[src/rtl/iota_rc_seq.sv]
// Sequential Keccak-p iota stage: XORs an on-the-fly LFSR round constant into
// lane (0,0) once per round over valid/ready handshakes on both sides.
module iota_rc_seq #(
  parameter int LANE_W      = 64,
  parameter int NUM_ROUNDS  = 24,
  parameter int FIRST_ROUND = 0
) (
  input  logic              clk,
  input  logic              rst,
  input  logic              start,
  input  logic              in_valid,
  output logic              in_ready,
  input  logic [LANE_W-1:0] in_data,
  output logic              out_valid,
  input  logic              out_ready,
  output logic [LANE_W-1:0] out_data,
  output logic [4:0]        out_round,
  output logic              out_last,
  output logic              busy,
  output logic              done
);

  localparam int L          = $clog2(LANE_W);
  localparam int LAST_ROUND = FIRST_ROUND + NUM_ROUNDS - 1;
  localparam logic [4:0] FIRST_R = 5'(FIRST_ROUND);
  localparam logic [4:0] LAST_R  = 5'(LAST_ROUND);

  // One rc(t) LFSR step: shift up, feed the bit shifted out back into taps 0,4,5,6.
  function automatic logic [7:0] lfsr_step(input logic [7:0] r);
    logic       fb;
    logic [7:0] n;
    fb   = r[7];
    n    = {r[6:0], fb};
    n[4] = n[4] ^ fb;
    n[5] = n[5] ^ fb;
    n[6] = n[6] ^ fb;
    return n;
  endfunction

  function automatic logic [7:0] lfsr_advance(input logic [7:0] r, input int steps);
    logic [7:0] s;
    s = r;
    for (int i = 0; i < steps; i++) s = lfsr_step(s);
    return s;
  endfunction

  localparam logic [7:0] LFSR_INIT = lfsr_advance(8'h01, 7 * FIRST_ROUND);

  typedef enum logic {IDLE, RUN} state_t;

  state_t              state, state_next;
  logic [7:0]          lfsr, lfsr_next;
  logic [4:0]          round;
  logic [6:0]          rc_bits;
  logic [LANE_W-1:0]   rc_lane;
  logic                xfer;
  logic                is_last;

  assign in_ready = (state == RUN) && !start && (!out_valid || out_ready);
  assign xfer     = in_valid && in_ready;
  assign is_last  = (round == LAST_R);
  assign busy     = (state == RUN) || out_valid;

  // Seven rc bits per round come straight off the LFSR chain; the end of the
  // chain is the state for the next round.
  always_comb begin
    logic [7:0] s;
    s       = lfsr;
    rc_bits = '0;
    for (int j = 0; j < 7; j++) begin
      rc_bits[j] = s[0];
      s = lfsr_step(s);
    end
    lfsr_next = s;
  end

  always_comb begin
    rc_lane = '0;
    for (int j = 0; j <= L; j++) rc_lane[(2 ** j) - 1] = rc_bits[j];
  end

  always_ff @(posedge clk) begin
    if (rst) state <= IDLE;
    else     state <= state_next;
  end

  always_comb begin
    state_next = state;
    case (state)
      IDLE: if (start) state_next = RUN;
      RUN: begin
        if (start)                 state_next = RUN;
        else if (xfer && is_last)  state_next = IDLE;
      end
      default: state_next = IDLE;
    endcase
  end

  // Output register and round tracking; a start always rewinds to FIRST_ROUND.
  always_ff @(posedge clk) begin
    if (rst) begin
      lfsr      <= LFSR_INIT;
      round     <= FIRST_R;
      out_valid <= 1'b0;
      out_data  <= '0;
      out_round <= '0;
      out_last  <= 1'b0;
      done      <= 1'b0;
    end else begin
      done <= out_valid && out_ready && out_last;
      if (xfer) begin
        out_valid <= 1'b1;
        out_data  <= in_data ^ rc_lane;
        out_round <= round;
        out_last  <= is_last;
      end else if (out_ready) begin
        out_valid <= 1'b0;
      end
      if (start || (xfer && is_last)) begin
        lfsr  <= LFSR_INIT;
        round <= FIRST_R;
      end else if (xfer) begin
        lfsr  <= lfsr_next;
        round <= round + 5'd1;
      end
    end
  end

endmodule

[config.mk]
export PLATFORM = asap7
export DESIGN_NAME = iota_rc_seq
export DESIGN_NICKNAME = d
export VERILOG_FILES = /design/src/rtl/iota_rc_seq.sv
export SDC_FILE = /design/constraint.sdc
export NUM_CORES = 1
export LEC_CHECK = 0
export BUFFER_PORTS_ARGS = -buffer_cell BUFx2_ASAP7_75t_R
export CAP_MARGIN = 20
export CORE_MARGIN = 2
export CORE_UTILIZATION = 52
export CORNER = WC
export CTS_BUF_LIST = BUFx16f_ASAP7_75t_R
export DETAILED_ROUTE_END_ITERATION = 8
export PLACE_DENSITY = 0.81
export SYNTH_ARGS = -nofsm -noshare
export SYNTH_HDL_FRONTEND = slang
export SYNTH_SLANG_ARGS = --single-unit
[constraint.sdc]
# times in ps, capacitances in fF
create_clock -name clk -period 495 [get_ports clk]
set_input_delay 99 -clock clk [delete_from_list [all_inputs] [get_ports clk]]
set_output_delay 99 -clock clk [all_outputs]
set_load 2 [all_outputs]
==> PnR_summary.wiki, run 1 <==
{| class="wikitable"
! Metric !! Value
|-
| Setup violators final || 0
|-
| Final TNS setup || 0 ps
|-
| Remaining design rule violation count || 0
|-
| Buffer type at the clock tree root || BUFx16f
|-
| Floorplan core area || 108.0 sq um
|-
| Critical Path Source Type || flip-flop
|-
| Die X || 14.61 um
|-
| Number of H-tree levels || 3
|-
| Net count of the finished layout || 602
|-
| Fraction of final layout cells sized beyond drive strength 1 || 61.34%
|-
| Hold WC Path Type || in -> reg
|-
| Final Critical Period || 444.8 ps
|-
| Via count of the first global-routing pass || 3588
|-
| Highest fanout seen on the critical path || 13
|-
| Number of setup buffers added after CTS || 0
|-
| Cell type group with the largest total delay on the critical path || simple AND/OR/NAND/NOR gates
|-
| Crit. End Element || flip-flop
|-
| Wire length of the first global-routing pass || 1813 um
|-
| Post-synthesis register bit count || 86
|-
| Slew at the pin closest to its max-slew limit || 224.0 ps
|-
| Data required, critical path || 550 ps
|-
| Vias per cell || 6.189
|-
| Longest Clk Path Bufs || 2
|-
| Setup slack on the worst flop-to-flop path || 50 ps
|-
| Post-detailed-route wirelength per cell || 1.940 um
|-
| Area share of the leading cell type in the synthesized netlist || 42.82%
|-
| Hold Crit Endpoint || out_last
|-
| Largest vdd supply drop || 3.945 mV
|-
| Synthesized-area fraction occupied by xor and xnor cells || 6.846%
|-
| Synthesis-to-layout area growth || 15.46%
|-
| Result of the run || complete, no violations
|-
| Clock insertion delay at the later pin of the skew report || 64 ps
|-
| Cell-by-cell listing of the critical path || OR2x6 > OR5x2 > OR4x1 > AND3x2 > OA211x2
|-
| CTS sink cnt || 86
|-
| Congestion Overflow GR || 0
|-
| Routed wl M3 || 502 um
|-
| Synth area leaders || DFFHQNx1 (43%), OA211x2 (15%), BUFx2 (12%)
|-
| Final weighted congestion in routability-driven placement || 0.5576
|-
| Lkg Pwr || 962.8 nW
|-
| Mapped cell area || 58.57 sq um
|-
| Boundary pin count || 143
|-
| Worst setup path class || reg -> reg
|-
| Slowest cell on the critical path || DFFHQNx1
|-
| Nets in the synthesized netlist || 541
|-
| Fraction of the yosys area taken by sequential cells || 42.82%
|-
| Buffers & Inverters on Critical Path || 0
|-
| Iteration count of the initial detailed-routing pass || 4
|-
| R2r startpoint || state
|-
| Total Die Area || 213.5 sq um
|-
| Overall via count from detail_route || 3800
|-
| Worst-case clock skew || 3.962 ps
|-
| Total clock buffers created by CTS || 9
|-
| Final hold violations || 0
|-
| Half-perimeter wire length after detailed placement || 909.4 um
|-
| FMAX || 2.248 GHz
|-
| Global routing usage summed across all routing layers || 6.552%
|-
| Fraction of the mapped netlist area in simple logic gates || 15.56%
|-
| Maximum number of pins on one net before global-route repair || 72
|-
| Worst R2R Path Depth || 5
|-
| Source of the worst hold timing path || rst
|-
| P per Cell Area || 5631 nW/um^2
|-
| Mapped Cells || 472
|-
| Count of input and output buffers || 142
|-
| Destination of the worst register-to-register timing path || lfsr[2]
|-
| Max-capacitance violation count || 0
|-
| Total wirelength of the detailed-routed design || 1191 um
|-
| Number of inserted diodes || 0
|-
| Combinational family with the most area after synthesis || buffers and inverters
|-
| Top cell type by total area after synthesis || DFFHQNx1
|-
| Post-CTS resize count || 0
|-
| Post-layout power || 0.0003808 W
|-
| Floorplan die height || 14.61 um
|-
| M4 routed WL || 118 um
|-
| Synthesis Warnings || 1
|-
| Count of nets left with antenna violations after detail routing || 0
|-
| Cts hold-fix bufs || 0
|-
| Adder-cell area share of the yosys netlist || 0%
|-
| Worst rel slew slack || 29.99%
|-
| Ratio of final minimum period to clock period || 89.86%
|-
| Stage delay of the slowest cell on the critical path || 95 ps
|-
| Final Max Slew Viols || 0
|-
| Worst-path clk slew || 16 ps
|-
| TritonCTS clock tree || done
|-
| Sum of routed wire segments on M2 || 470 um
|-
| Mapped Avg Cell Area || 0.1241 sq um
|-
| Arrival time worst endpoint || 500 ps
|-
| Initial DRC count || 76
|-
| Number of distinct standard cells referenced by the synthesized netlist || 23
|-
| Synthesized-area fraction occupied by ao, oa, aoi and oai cells || 16.03%
|-
| Unrepaired setup endpoints after global routing || no
|-
| Instance count along the most critical hold path || 2
|-
| Initial standard-cell utilization of the core || 54.21%
|-
| Placement row count || 38
|}
[area by class of cell]
class                      instances  area (sq um)
clock buffer                       9         2.887
clock inverter                     7        0.4082
fill                             571         40.42
inverter                          79         3.470
multi-input combinational        207         22.51
sequential                        86         25.08
tap                               76         2.216
timing repair buffer             150         11.05
[worst max-delay path by stage]
stage | from | to | slack (ps) | depth (start not counted)
CTS | state | lfsr[2] | 52 | 5
global placement | start | lfsr[2] | 34 | 6
detailed placement | start | lfsr[2] | 29 | 6
global route | state | lfsr[1] | 42 | 5
finish | state | lfsr[2] | 50 | 5
floorplan | out_valid | lfsr[4] | 28 | 7
[cells in the final DEF, fill, tap and decap left out, drive strengths merged, types with 3 or more instances in the layout]
cell and count:
AND2 3, OAI21 4, DFFHQN 86, XNOR2 15
INV 86, NOR2 3, OR2 59, XOR2 10
NAND2 20, OA211 74, OR3 5, AND3 7
BUF 159
[report_power, final]
part            total, W  switching [W]  internal [W]
Clock           0.000163      0.0000624      0.000100
Combinational  0.0000431      0.0000193     0.0000231
Sequential      0.000175     0.00000219      0.000172
[kinds of logic after synthesis]
kind of cell / count (synthesis)
flops: 86
compound gates: 81
xor+xnor: 25
simple gates: 101
buf+inv: 179
[per-layer routing]
metal	track usage (%)	up-vias	part of all wire, %
M4	3.165	85	9.9
M2	13.97	1946	39
M6	0	0	0
M1	-	1537	-
M7	0	-	0
M3	11.86	232	42
M5	3.314	0	8.4
[cell usage after synthesis, drive strengths merged]
cell,instances
DFFHQN,86
NOR3,1
INV,79
XOR2,10
BUF,100
OR2,59
NOR2,3
AND2,3
AO21,1
AND3,7
OAI21,4
NAND2,20
OR3,5
OR4,2
OA211,74
OR5,1
OA21,2
XNOR2,15
[flip-flops by register name, indices dropped and copies added, names as in the netlist]
name / count
out_valid: 1
done: 1
out_last: 1
out_round: 5
lfsr: 8
state: 1
round: 5
out_data: 64
[per-stage QoR]
stage,area [sq um],cells,utilization (%),setup slack (ps),hold slack [ps]
after floorplan,58.57,472,-,28.34,92.97
after global placement,64.33,598,59.54,33.72,99.19
after detailed placement,64.33,598,59.54,29.00,99.25
after CTS,67.62,614,62.59,51.98,58.92
after global routing,67.62,614,62.59,41.82,59.24
final,67.62,614,62.59,50.19,60.58
No activity file was read; power rests on OpenSTA's default activity.
==> run 2: changes to the inputs <==
- ABC_AREA: default -> 1
- PLACE_DENSITY: 0.81 -> 0.82
==> run 2 against run 1 <==
Net effect:
- power grew 1.1%
- non-clock buffer count grew 2
- clock-buffer cell count is the same
- sequential share of layout area shrank 2.1 points
- die area shrank 1.9%
- global-route usage grew 0.76 points
- worst setup slack gained 19 ps
- cell area grew 5.9%
- via count grew 8.3%
- critical path depth grew 2
- flip-flop and latch count is the same
==> PnR_summary.wiki, run 2 <==
{| class="wikitable"
! Metric !! Value
|-
| Half-perimeter wire length after detailed placement || 1008 um (+11%)
|-
| Mapped cell area || 56.99 sq um (-2.7%)
|-
| Worst R2R Path Depth || 7 (+2)
|-
| Fraction of the yosys area taken by sequential cells || 44.00% (+1.2 points)
|-
| Max-capacitance violation count || 0 (unchanged)
|-
| Synth Flop Type || DFFHQNx1
|-
| Critical Path Source Type || flip-flop
|-
| Timing endpoint of the critical path || out_data[48]
|-
| Final TNS setup || 0 ps (unchanged)
|-
| Fraction of final layout cells sized beyond drive strength 1 || 58.29% (-3.0 points)
|-
| Synthesized-area fraction occupied by xor and xnor cells || 6.472% (-0.37 points)
|-
| Count of input and output buffers || 142 (unchanged)
|-
| Total Die Area || 209.4 sq um (-1.9%)
|-
| R2r startpoint || out_valid
|-
| Final hold violations || 0 (unchanged)
|-
| Share of flip-flops with an asynchronous set or reset || 0% (unchanged)
|-
| Worst rel slew slack || 53.86% (+24 points)
|-
| Synthesis-to-layout area growth || 25.68%
|-
| Commonest non-fill, non-tap cell in the layout || BUFx2
|-
| Worst-path clk slew || 17 ps (about the same)
|-
| Initial DRC count || 80 (+5.3%)
|-
| Vias per cell || 6.228 (+0.64%)
|-
| Number of H-tree levels || 3 (unchanged)
|-
| Die X || 14.47 um (-0.98%)
|-
| Unrepaired setup endpoints after global routing || no
|-
| P per Cell Area || 5374 nW/um^2 (-4.6%)
|-
| FMAX || 2.346 GHz (+4.4%)
|-
| Leading cell types in the layout, fill and taps excluded || BUFx2 (147), OA21x2 (136), INVx1 (93), DFFHQNx1 (86), NAND2x1 (19)
|-
| Placement row count || 38 (unchanged)
|-
| Count of nets left with antenna violations after detail routing || 0 (unchanged)
|-
| Reg with most FFs || out_data
|-
| Largest registers ranked by flip-flop count || out_data x64, lfsr x8
|-
| Largest vdd supply drop || 3.273 mV (-17%)
|-
| Total wirelength of the detailed-routed design || 1273 um (+6.9%)
|-
| Total clock buffers created by CTS || 9 (unchanged)
|-
| Crit. End Element || flip-flop
|-
| Psw || 0.00008669 W (+3.3%)
|-
| Clock network fraction of design power || 42.6% (-0.2 points)
|-
| Floorplan core area || 106.4 sq um (-1.5%)
|-
| Highest fanout seen on the critical path || 30 (+17)
|-
| Final Critical Period || 426.2 ps (-18.57 ps)
|-
| Iteration count of the initial detailed-routing pass || 2 (-2)
|-
| Longest Clk Path Bufs || 2 (unchanged)
|-
| Post-CTS resize count || 0 (unchanged)
|-
| Congestion Overflow GR || 0 (unchanged)
|-
| Top cell type by total area after synthesis || DFFHQNx1
|-
| Switching part of the total power || 22.52% (+0.49 points)
|-
| Hold WC Path Type || in -> reg
|-
| Post-detailed-route wirelength per cell || 1.926 um (-0.72%)
|-
| Setup slack on the worst flop-to-flop path || 69 ps (+19 ps)
|-
| Final non-filler cell area || 71.63 sq um (+5.9%)
|-
| Instance area at placement || 68.34 sq um (+6.2%)
|-
| Proportion of power drawn by flip-flops and latches || 45.3% (-0.6 points)
|-
| Most frequent cell after synthesis || OA21x2
|-
| Synth area leaders || DFFHQNx1 (44%), OA21x2 (24%), INVx1 (7.1%)
|-
| Worst setup path class || reg -> reg
|-
| Crit path launch || out_valid
|-
| Floorplan die height || 14.47 um (-0.98%)
|-
| Int Pwr || 0.0002972 W (+0.43%)
|-
| Most frequent cells after synthesis || OA21x2 (136), INVx1 (92), DFFHQNx1 (86)
|-
| Final Max Slew Viols || 0 (unchanged)
|-
| TritonCTS clock tree || done
|-
| Number of setup buffers added after CTS || 0 (unchanged)
|-
| Post-synthesis register bit count || 86 (unchanged)
|-
| Overall via count from detail_route || 4117 (+8.3%)
|-
| Mapped Cells || 446 (-5.5%)
|-
| Final setup margin || 68.76 ps (+18.57 ps)
|-
| Lkg Pwr || 1077 nW (+12%)
|-
| Combinational family with the most area after synthesis || compound AO/OA/AOI/OAI gates
|-
| Combinational cell fraction of total power || 12.1% (+0.8 points)
|-
| Boundary pin count || 143 (unchanged)
|-
| Remaining design rule violation count || 0 (unchanged)
|-
| Clock insertion delay at the later pin of the skew report || 66 ps (+2 ps)
|-
| Max FFs per register || 64 (unchanged)
|-
| Adder-cell area share of the yosys netlist || 0% (unchanged)
|-
| Synthesized-area fraction occupied by ao, oa, aoi and oai cells || 29.01% (+13 points)
|-
| Initial standard-cell utilization of the core || 53.58% (-0.63 points)
|-
| Wire length of the first global-routing pass || 1989 um (+9.7%)
|-
| Worst-case clock skew || 4.989 ps (+1.027 ps)
|-
| Data required, critical path || 539 ps (-11 ps)
|-
| Number of distinct standard cells referenced by the synthesized netlist || 25 (+8.7%)
|-
| Cts hold-fix bufs || 0 (unchanged)
|-
| Synthesis Warnings || 1 (unchanged)
|-
| Area share of the leading cell type in the synthesized netlist || 44.00% (+1.2 points)
|-
| Arrival time worst endpoint || 471 ps (-29 ps)
|-
| Result of the run || complete, no violations
|-
| Maximum number of pins on one net before global-route repair || 34 (-53%)
|-
| Global routing usage summed across all routing layers || 7.316% (+0.76 points)
|-
| Fraction of the mapped netlist area in simple logic gates || 9.261% (-6.3 points)
|-
| Setup violators final || 0 (unchanged)
|-
| Ratio of final minimum period to clock period || 86.11% (-3.8 points)
|-
| Number of inserted diodes || 0 (unchanged)
|-
| Slew at the pin closest to its max-slew limit || 147.6 ps (-76.38 ps)
|-
| Mapped Avg Cell Area || 0.1278 sq um (+3.0%)
|-
| Nets in the synthesized netlist || 515 (-4.8%)
|-
| Final weighted congestion in routability-driven placement || 0.5380 (-3.5%)
|-
| Net count of the finished layout || 649 (+7.8%)
|-
| Destination of the worst register-to-register timing path || out_data[48]
|-
| Worst setup timing slack at the placement stage || 47.13 ps (+18.12 ps)
|-
| Via count of the first global-routing pass || 3910 (+9.0%)
|-
| Buffer type at the clock tree root || BUFx16f
|-
| CTS sink cnt || 86 (unchanged)
|}
run 2: cell types whose count changed in the layout (fill, tap and decap cells not counted), moves of 4 or more:
| cell | delta |
|---|---|
| OA21x2 | +134 |
| XNOR2x2 | -9 |
| AOI21x1 | +10 |
| AO21x1 | +5 |
| AND2x2 | +4 |
| XOR2x2 | +7 |
| NOR2x1 | +12 |
| INVx1 | +13 |
| OR2x2 | -57 |
| OA211x2 | -71 |
run 2: kinds of logic after synthesis:
| logic type | after synthesis |
|---|---|
| AOI/OAI and AO/OA | 160 |
| xor gates and xnor gates | 23 |
| buffers and inverters | 123 |
| DFF | 86 |
| and+or+nand+nor | 54 |
run 2: layout make-up:
| class | instances | area [sq um] |
|---|---|---|
| Fill cell | 579 | 34.74 |
| Multi-Input combinational cell | 237 | 25.50 |
| Sequential cell | 86 | 25.08 |
| Timing Repair Buffer | 152 | 11.36 |
| Inverter | 94 | 4.184 |
| Clock buffer | 9 | 2.887 |
| Tap cell | 76 | 2.216 |
| Clock inverter | 7 | 0.4082 |
run 2: how the worst min path moves through the flow:
stage,start,to,slack [ps],cells past startpoint
floorplan,rst,out_data[63],90,1
global placement,out_last,done,95,2
detailed placement,out_last,done,96,2
CTS,rst,out_data[63],59,2
global route,rst,out_data[63],58,2
finish,rst,out_data[63],59,2
run 2: power groups by stage:
| stage | registers [W] | clock network, W | logic (W) |
|---|---|---|---|
| 2_1_floorplan | 0.000178 | 0 | 0.0000305 |
| 3_3_place_gp | 0.000179 | 0 | 0.0000463 |
| 3_5_place_dp | 0.000179 | 0 | 0.0000468 |
| 4_1_cts | 0.000175 | 0.000165 | 0.0000470 |
| 5_1_grt | 0.000174 | 0.000171 | 0.0000489 |
| 6_report | 0.000174 | 0.000164 | 0.0000465 |
run 2: per-layer routing:
metal,track usage (%),up-vias,wire length (um)
M1,-,1661,-
M2,16.25,2103,502
M3,13.05,264,551
M4,2.988,87,115
M5,3.822,2,103
M6,0,0,0
M7,0,-,0
run 2: per-stage QoR:
stage	util (%)	cells	power (W)	hold WS (ps)
after floorplan	-	446	0.0002088	90.32
after global placement	64.24	645	0.0002248	95.44
after detailed placement	64.24	645	0.0002254	95.88
after CTS	67.34	661	0.0003863	58.59
after global routing	67.34	661	0.0003945	57.72
final	67.34	661	0.0003849	59.40
run 2: worst max-delay path: stages (launching register included):
cell and delay (ps):
DFFHQNx1 93, NOR2x1 33, OR3x1 59, NOR2x2 31
BUFx6f 55, BUFx6f 52, OA21x2 40, OA21x2 31
==> run 3: changes to the inputs <==
- PLACE_DENSITY: 0.82 -> 0.81
==> run 3 against run 2 <==
Net effect:
- via count is 1.2% higher
- power grew 2.4%
- flip-flop and latch count did not move
- first-iteration DRC count decreased by 28%
==> PnR_summary.wiki, run 3 (synthesized netlist as in run 2, its figures left out) <==
{| class="wikitable"
! Metric !! Value
|-
| Arrival time worst endpoint || 470 ps (about the same)
|-
| Psw || 0.00008622 W (-0.55%)
|-
| Critical Path Source Type || flip-flop
|-
| Reg with most FFs || out_data
|-
| Worst setup timing slack at the placement stage || 44.58 ps (-2.550 ps)
|-
| Final TNS setup || 0 ps (unchanged)
|-
| TritonCTS clock tree || done
|-
| Slew at the pin closest to its max-slew limit || 136.9 ps (-10.73 ps)
|-
| Proportion of power drawn by flip-flops and latches || 44.3% (-1.0 points)
|-
| Overall via count from detail_route || 4165 (+1.2%)
|-
| Final weighted congestion in routability-driven placement || 0.5396 (+0.30%)
|-
| CTS sink cnt || 86 (unchanged)
|-
| Switching part of the total power || 21.87% (-0.65 points)
|-
| Result of the run || complete, no violations
|-
| Count of input and output buffers || 142 (unchanged)
|-
| Net count of the finished layout || 648 (-0.15%)
|-
| Leading cell types in the layout, fill and taps excluded || BUFx2 (144), OA21x2 (136), INVx1 (92), DFFHQNx1 (86), NAND2x1 (19)
|-
| M2 Resource Use GR || 15.30% (-0.95 points)
|-
| Initial DRC count || 58 (-28%)
|-
| Global routing usage summed across all routing layers || 7.293% (-0.023 points)
|-
| Fraction of final layout cells sized beyond drive strength 1 || 58.32% (about the same)
|-
| Synthesis-to-layout area growth || 25.86%
|-
| Final Critical Period || 425.5 ps (-0.6992 ps)
|-
| Post-detailed-route wirelength per cell || 1.942 um (+0.86%)
|-
| Crit. End Element || flip-flop
|-
| Total wirelength of the detailed-routed design || 1280 um (+0.55%)
|-
| Crit path launch || out_valid
|-
| Ratio of final minimum period to clock period || 85.97% (-0.14 points)
|-
| Iteration count of the initial detailed-routing pass || 4 (+2)
|-
| Final non-filler cell area || 71.73 sq um (+0.14%)
|-
| Global-route track usage on M3 || 13.15% (+0.10 points)
|-
| Clock insertion delay at the later pin of the skew report || 64 ps (-2 ps)
|-
| Total Die Area || 209.4 sq um (unchanged)
|-
| Highest fanout seen on the critical path || 33 (+10%)
|-
| Half-perimeter wire length after detailed placement || 1014 um (+0.63%)
|-
| Max FFs per register || 64 (unchanged)
|-
| Routed wl M3 || 561 um (+1.8%)
|-
| Via count of the first global-routing pass || 3975 (+1.7%)
|-
| Layer with the highest usage after global routing || M2
|-
| Floorplan core area || 106.4 sq um (unchanged)
|-
| Boundary pin count || 143 (unchanged)
|-
| Buffer type at the clock tree root || BUFx16f
|-
| Lkg Pwr || 1081 nW (+0.34%)
|-
| Combinational cell fraction of total power || 11.7% (-0.4 points)
|-
| Clock network fraction of design power || 44.0% (+1.4 points)
|-
| Vias per cell || 6.320 (+1.5%)
|-
| Commonest non-fill, non-tap cell in the layout || BUFx2
|-
| Int Pwr || 0.0003069 W (+3.3%)
|-
| M4 routed WL || 116 um (+0.87%)
|-
| Final hold violations || 0 (unchanged)
|-
| Largest vdd supply drop || 3.375 mV (+3.1%)
|-
| Final Max Slew Viols || 0 (unchanged)
|-
| M4 track demand over resource in global routing || 3.100% (+0.11 points)
|-
| Setup violators final || 0 (unchanged)
|-
| Number of H-tree levels || 3 (unchanged)
|-
| Destination of the worst register-to-register timing path || out_data[30]
|-
| Worst rel slew slack || 57.21% (+3.4 points)
|-
| Post-layout power || 0.0003942 W (+2.4%)
|-
| Total clock buffers created by CTS || 9 (unchanged)
|-
| Count of nets left with antenna violations after detail routing || 0 (unchanged)
|-
| Data required, critical path || 539 ps (about the same)
|-
| Sum of routed wire segments on M2 || 481 um (-4.2%)
|-
| Maximum number of pins on one net before global-route repair || 34 (unchanged)
|-
| Cts hold-fix bufs || 0 (unchanged)
|-
| Post-CTS resize count || 0 (unchanged)
|-
| Placement row count || 38 (unchanged)
|-
| P per Cell Area || 5495 nW/um^2 (+2.3%)
|-
| Floorplan die height || 14.47 um (unchanged)
|-
| R2r startpoint || out_valid
|-
| Worst R2R Path Depth || 6 (-1)
|-
| Remaining design rule violation count || 0 (unchanged)
|-
| Instance area at placement || 68.23 sq um (-0.15%)
|-
| Longest Clk Path Bufs || 2 (unchanged)
|-
| Timing endpoint of the critical path || out_data[30]
|-
| Number of setup buffers added after CTS || 0 (unchanged)
|-
| Worst-path clk slew || 16 ps (about the same)
|-
| Worst-case clock skew || 4.821 ps (-0.1680 ps)
|-
| Wire length of the first global-routing pass || 1989 um (unchanged)
|-
| Congestion Overflow GR || 0 (unchanged)
|-
| Worst setup path class || reg -> reg
|-
| Initial standard-cell utilization of the core || 53.58% (unchanged)
|-
| Setup slack on the worst flop-to-flop path || 69 ps (about the same)
|-
| Final setup margin || 69.46 ps (+0.6992 ps)
|-
| Die X || 14.47 um (unchanged)
|-
| FMAX || 2.350 GHz (+0.16%)
|-
| Largest registers ranked by flip-flop count || out_data x64, lfsr x8
|-
| Unrepaired setup endpoints after global routing || no
|-
| Hold WC Path Type || in -> reg
|-
| Number of inserted diodes || 0 (unchanged)
|-
| Max-capacitance violation count || 0 (unchanged)
|}
run 3: critical path, stage by stage, from the launching register on:
cell,delay (ps)
DFFHQNx1,92
NOR2x1,32
OR3x1,59
NOR2x2,45
BUFx3,81
OA21x2,56
OA21x2,31
run 3: power by group through the flow:
stage               registers, W   logic, W  clock network [W]
global placement        0.000179  0.0000462                  0
CTS                     0.000175  0.0000468           0.000175
finish                  0.000174  0.0000463           0.000173
detailed placement      0.000179  0.0000466                  0
global route            0.000175  0.0000487           0.000181
floorplan               0.000178  0.0000305                  0
run 3: metrics by stage:
stage / hold WS (ps) / std cells / util [%]
2_1_floorplan: 90.32 / 446 / -
3_3_place_gp: 94.97 / 644 / 64.14
3_5_place_dp: 97.17 / 644 / 64.14
4_1_cts: 61.14 / 659 / 67.43
5_1_grt: 60.50 / 659 / 67.43
6_report: 62.44 / 659 / 67.43
run 3: worst min path at each step:
stage	startpoint	endpoint	slack (ps)	depth (start not counted)
after floorplan	rst	out_data[63]	90	1
after global placement	out_last	done	95	2
after detailed placement	out_last	done	97	2
after CTS	rst	out_data[63]	61	2
after global routing	rst	out_data[63]	61	2
final	rst	out_data[63]	62	2
run 3: area by class of cell:
cell class / instances / area (sq um)
tap: 76 / 2.216
multi-input combinational: 237 / 25.50
fill: 563 / 34.64
inverter: 94 / 4.184
timing repair buffer: 151 / 11.26
clock buffer: 10 / 3.208
sequential: 86 / 25.08
clock inverter: 5 / 0.2916
run 3: per-layer routing:
| metal | share of wire [%] | up-vias |
|---|---|---|
| M3 | 44 | 255 |
| M7 | 0 | - |
| M5 | 9.4 | 0 |
| M2 | 38 | 2148 |
| M6 | 0 | 0 |
| M1 | - | 1658 |
| M4 | 9.1 | 104 |
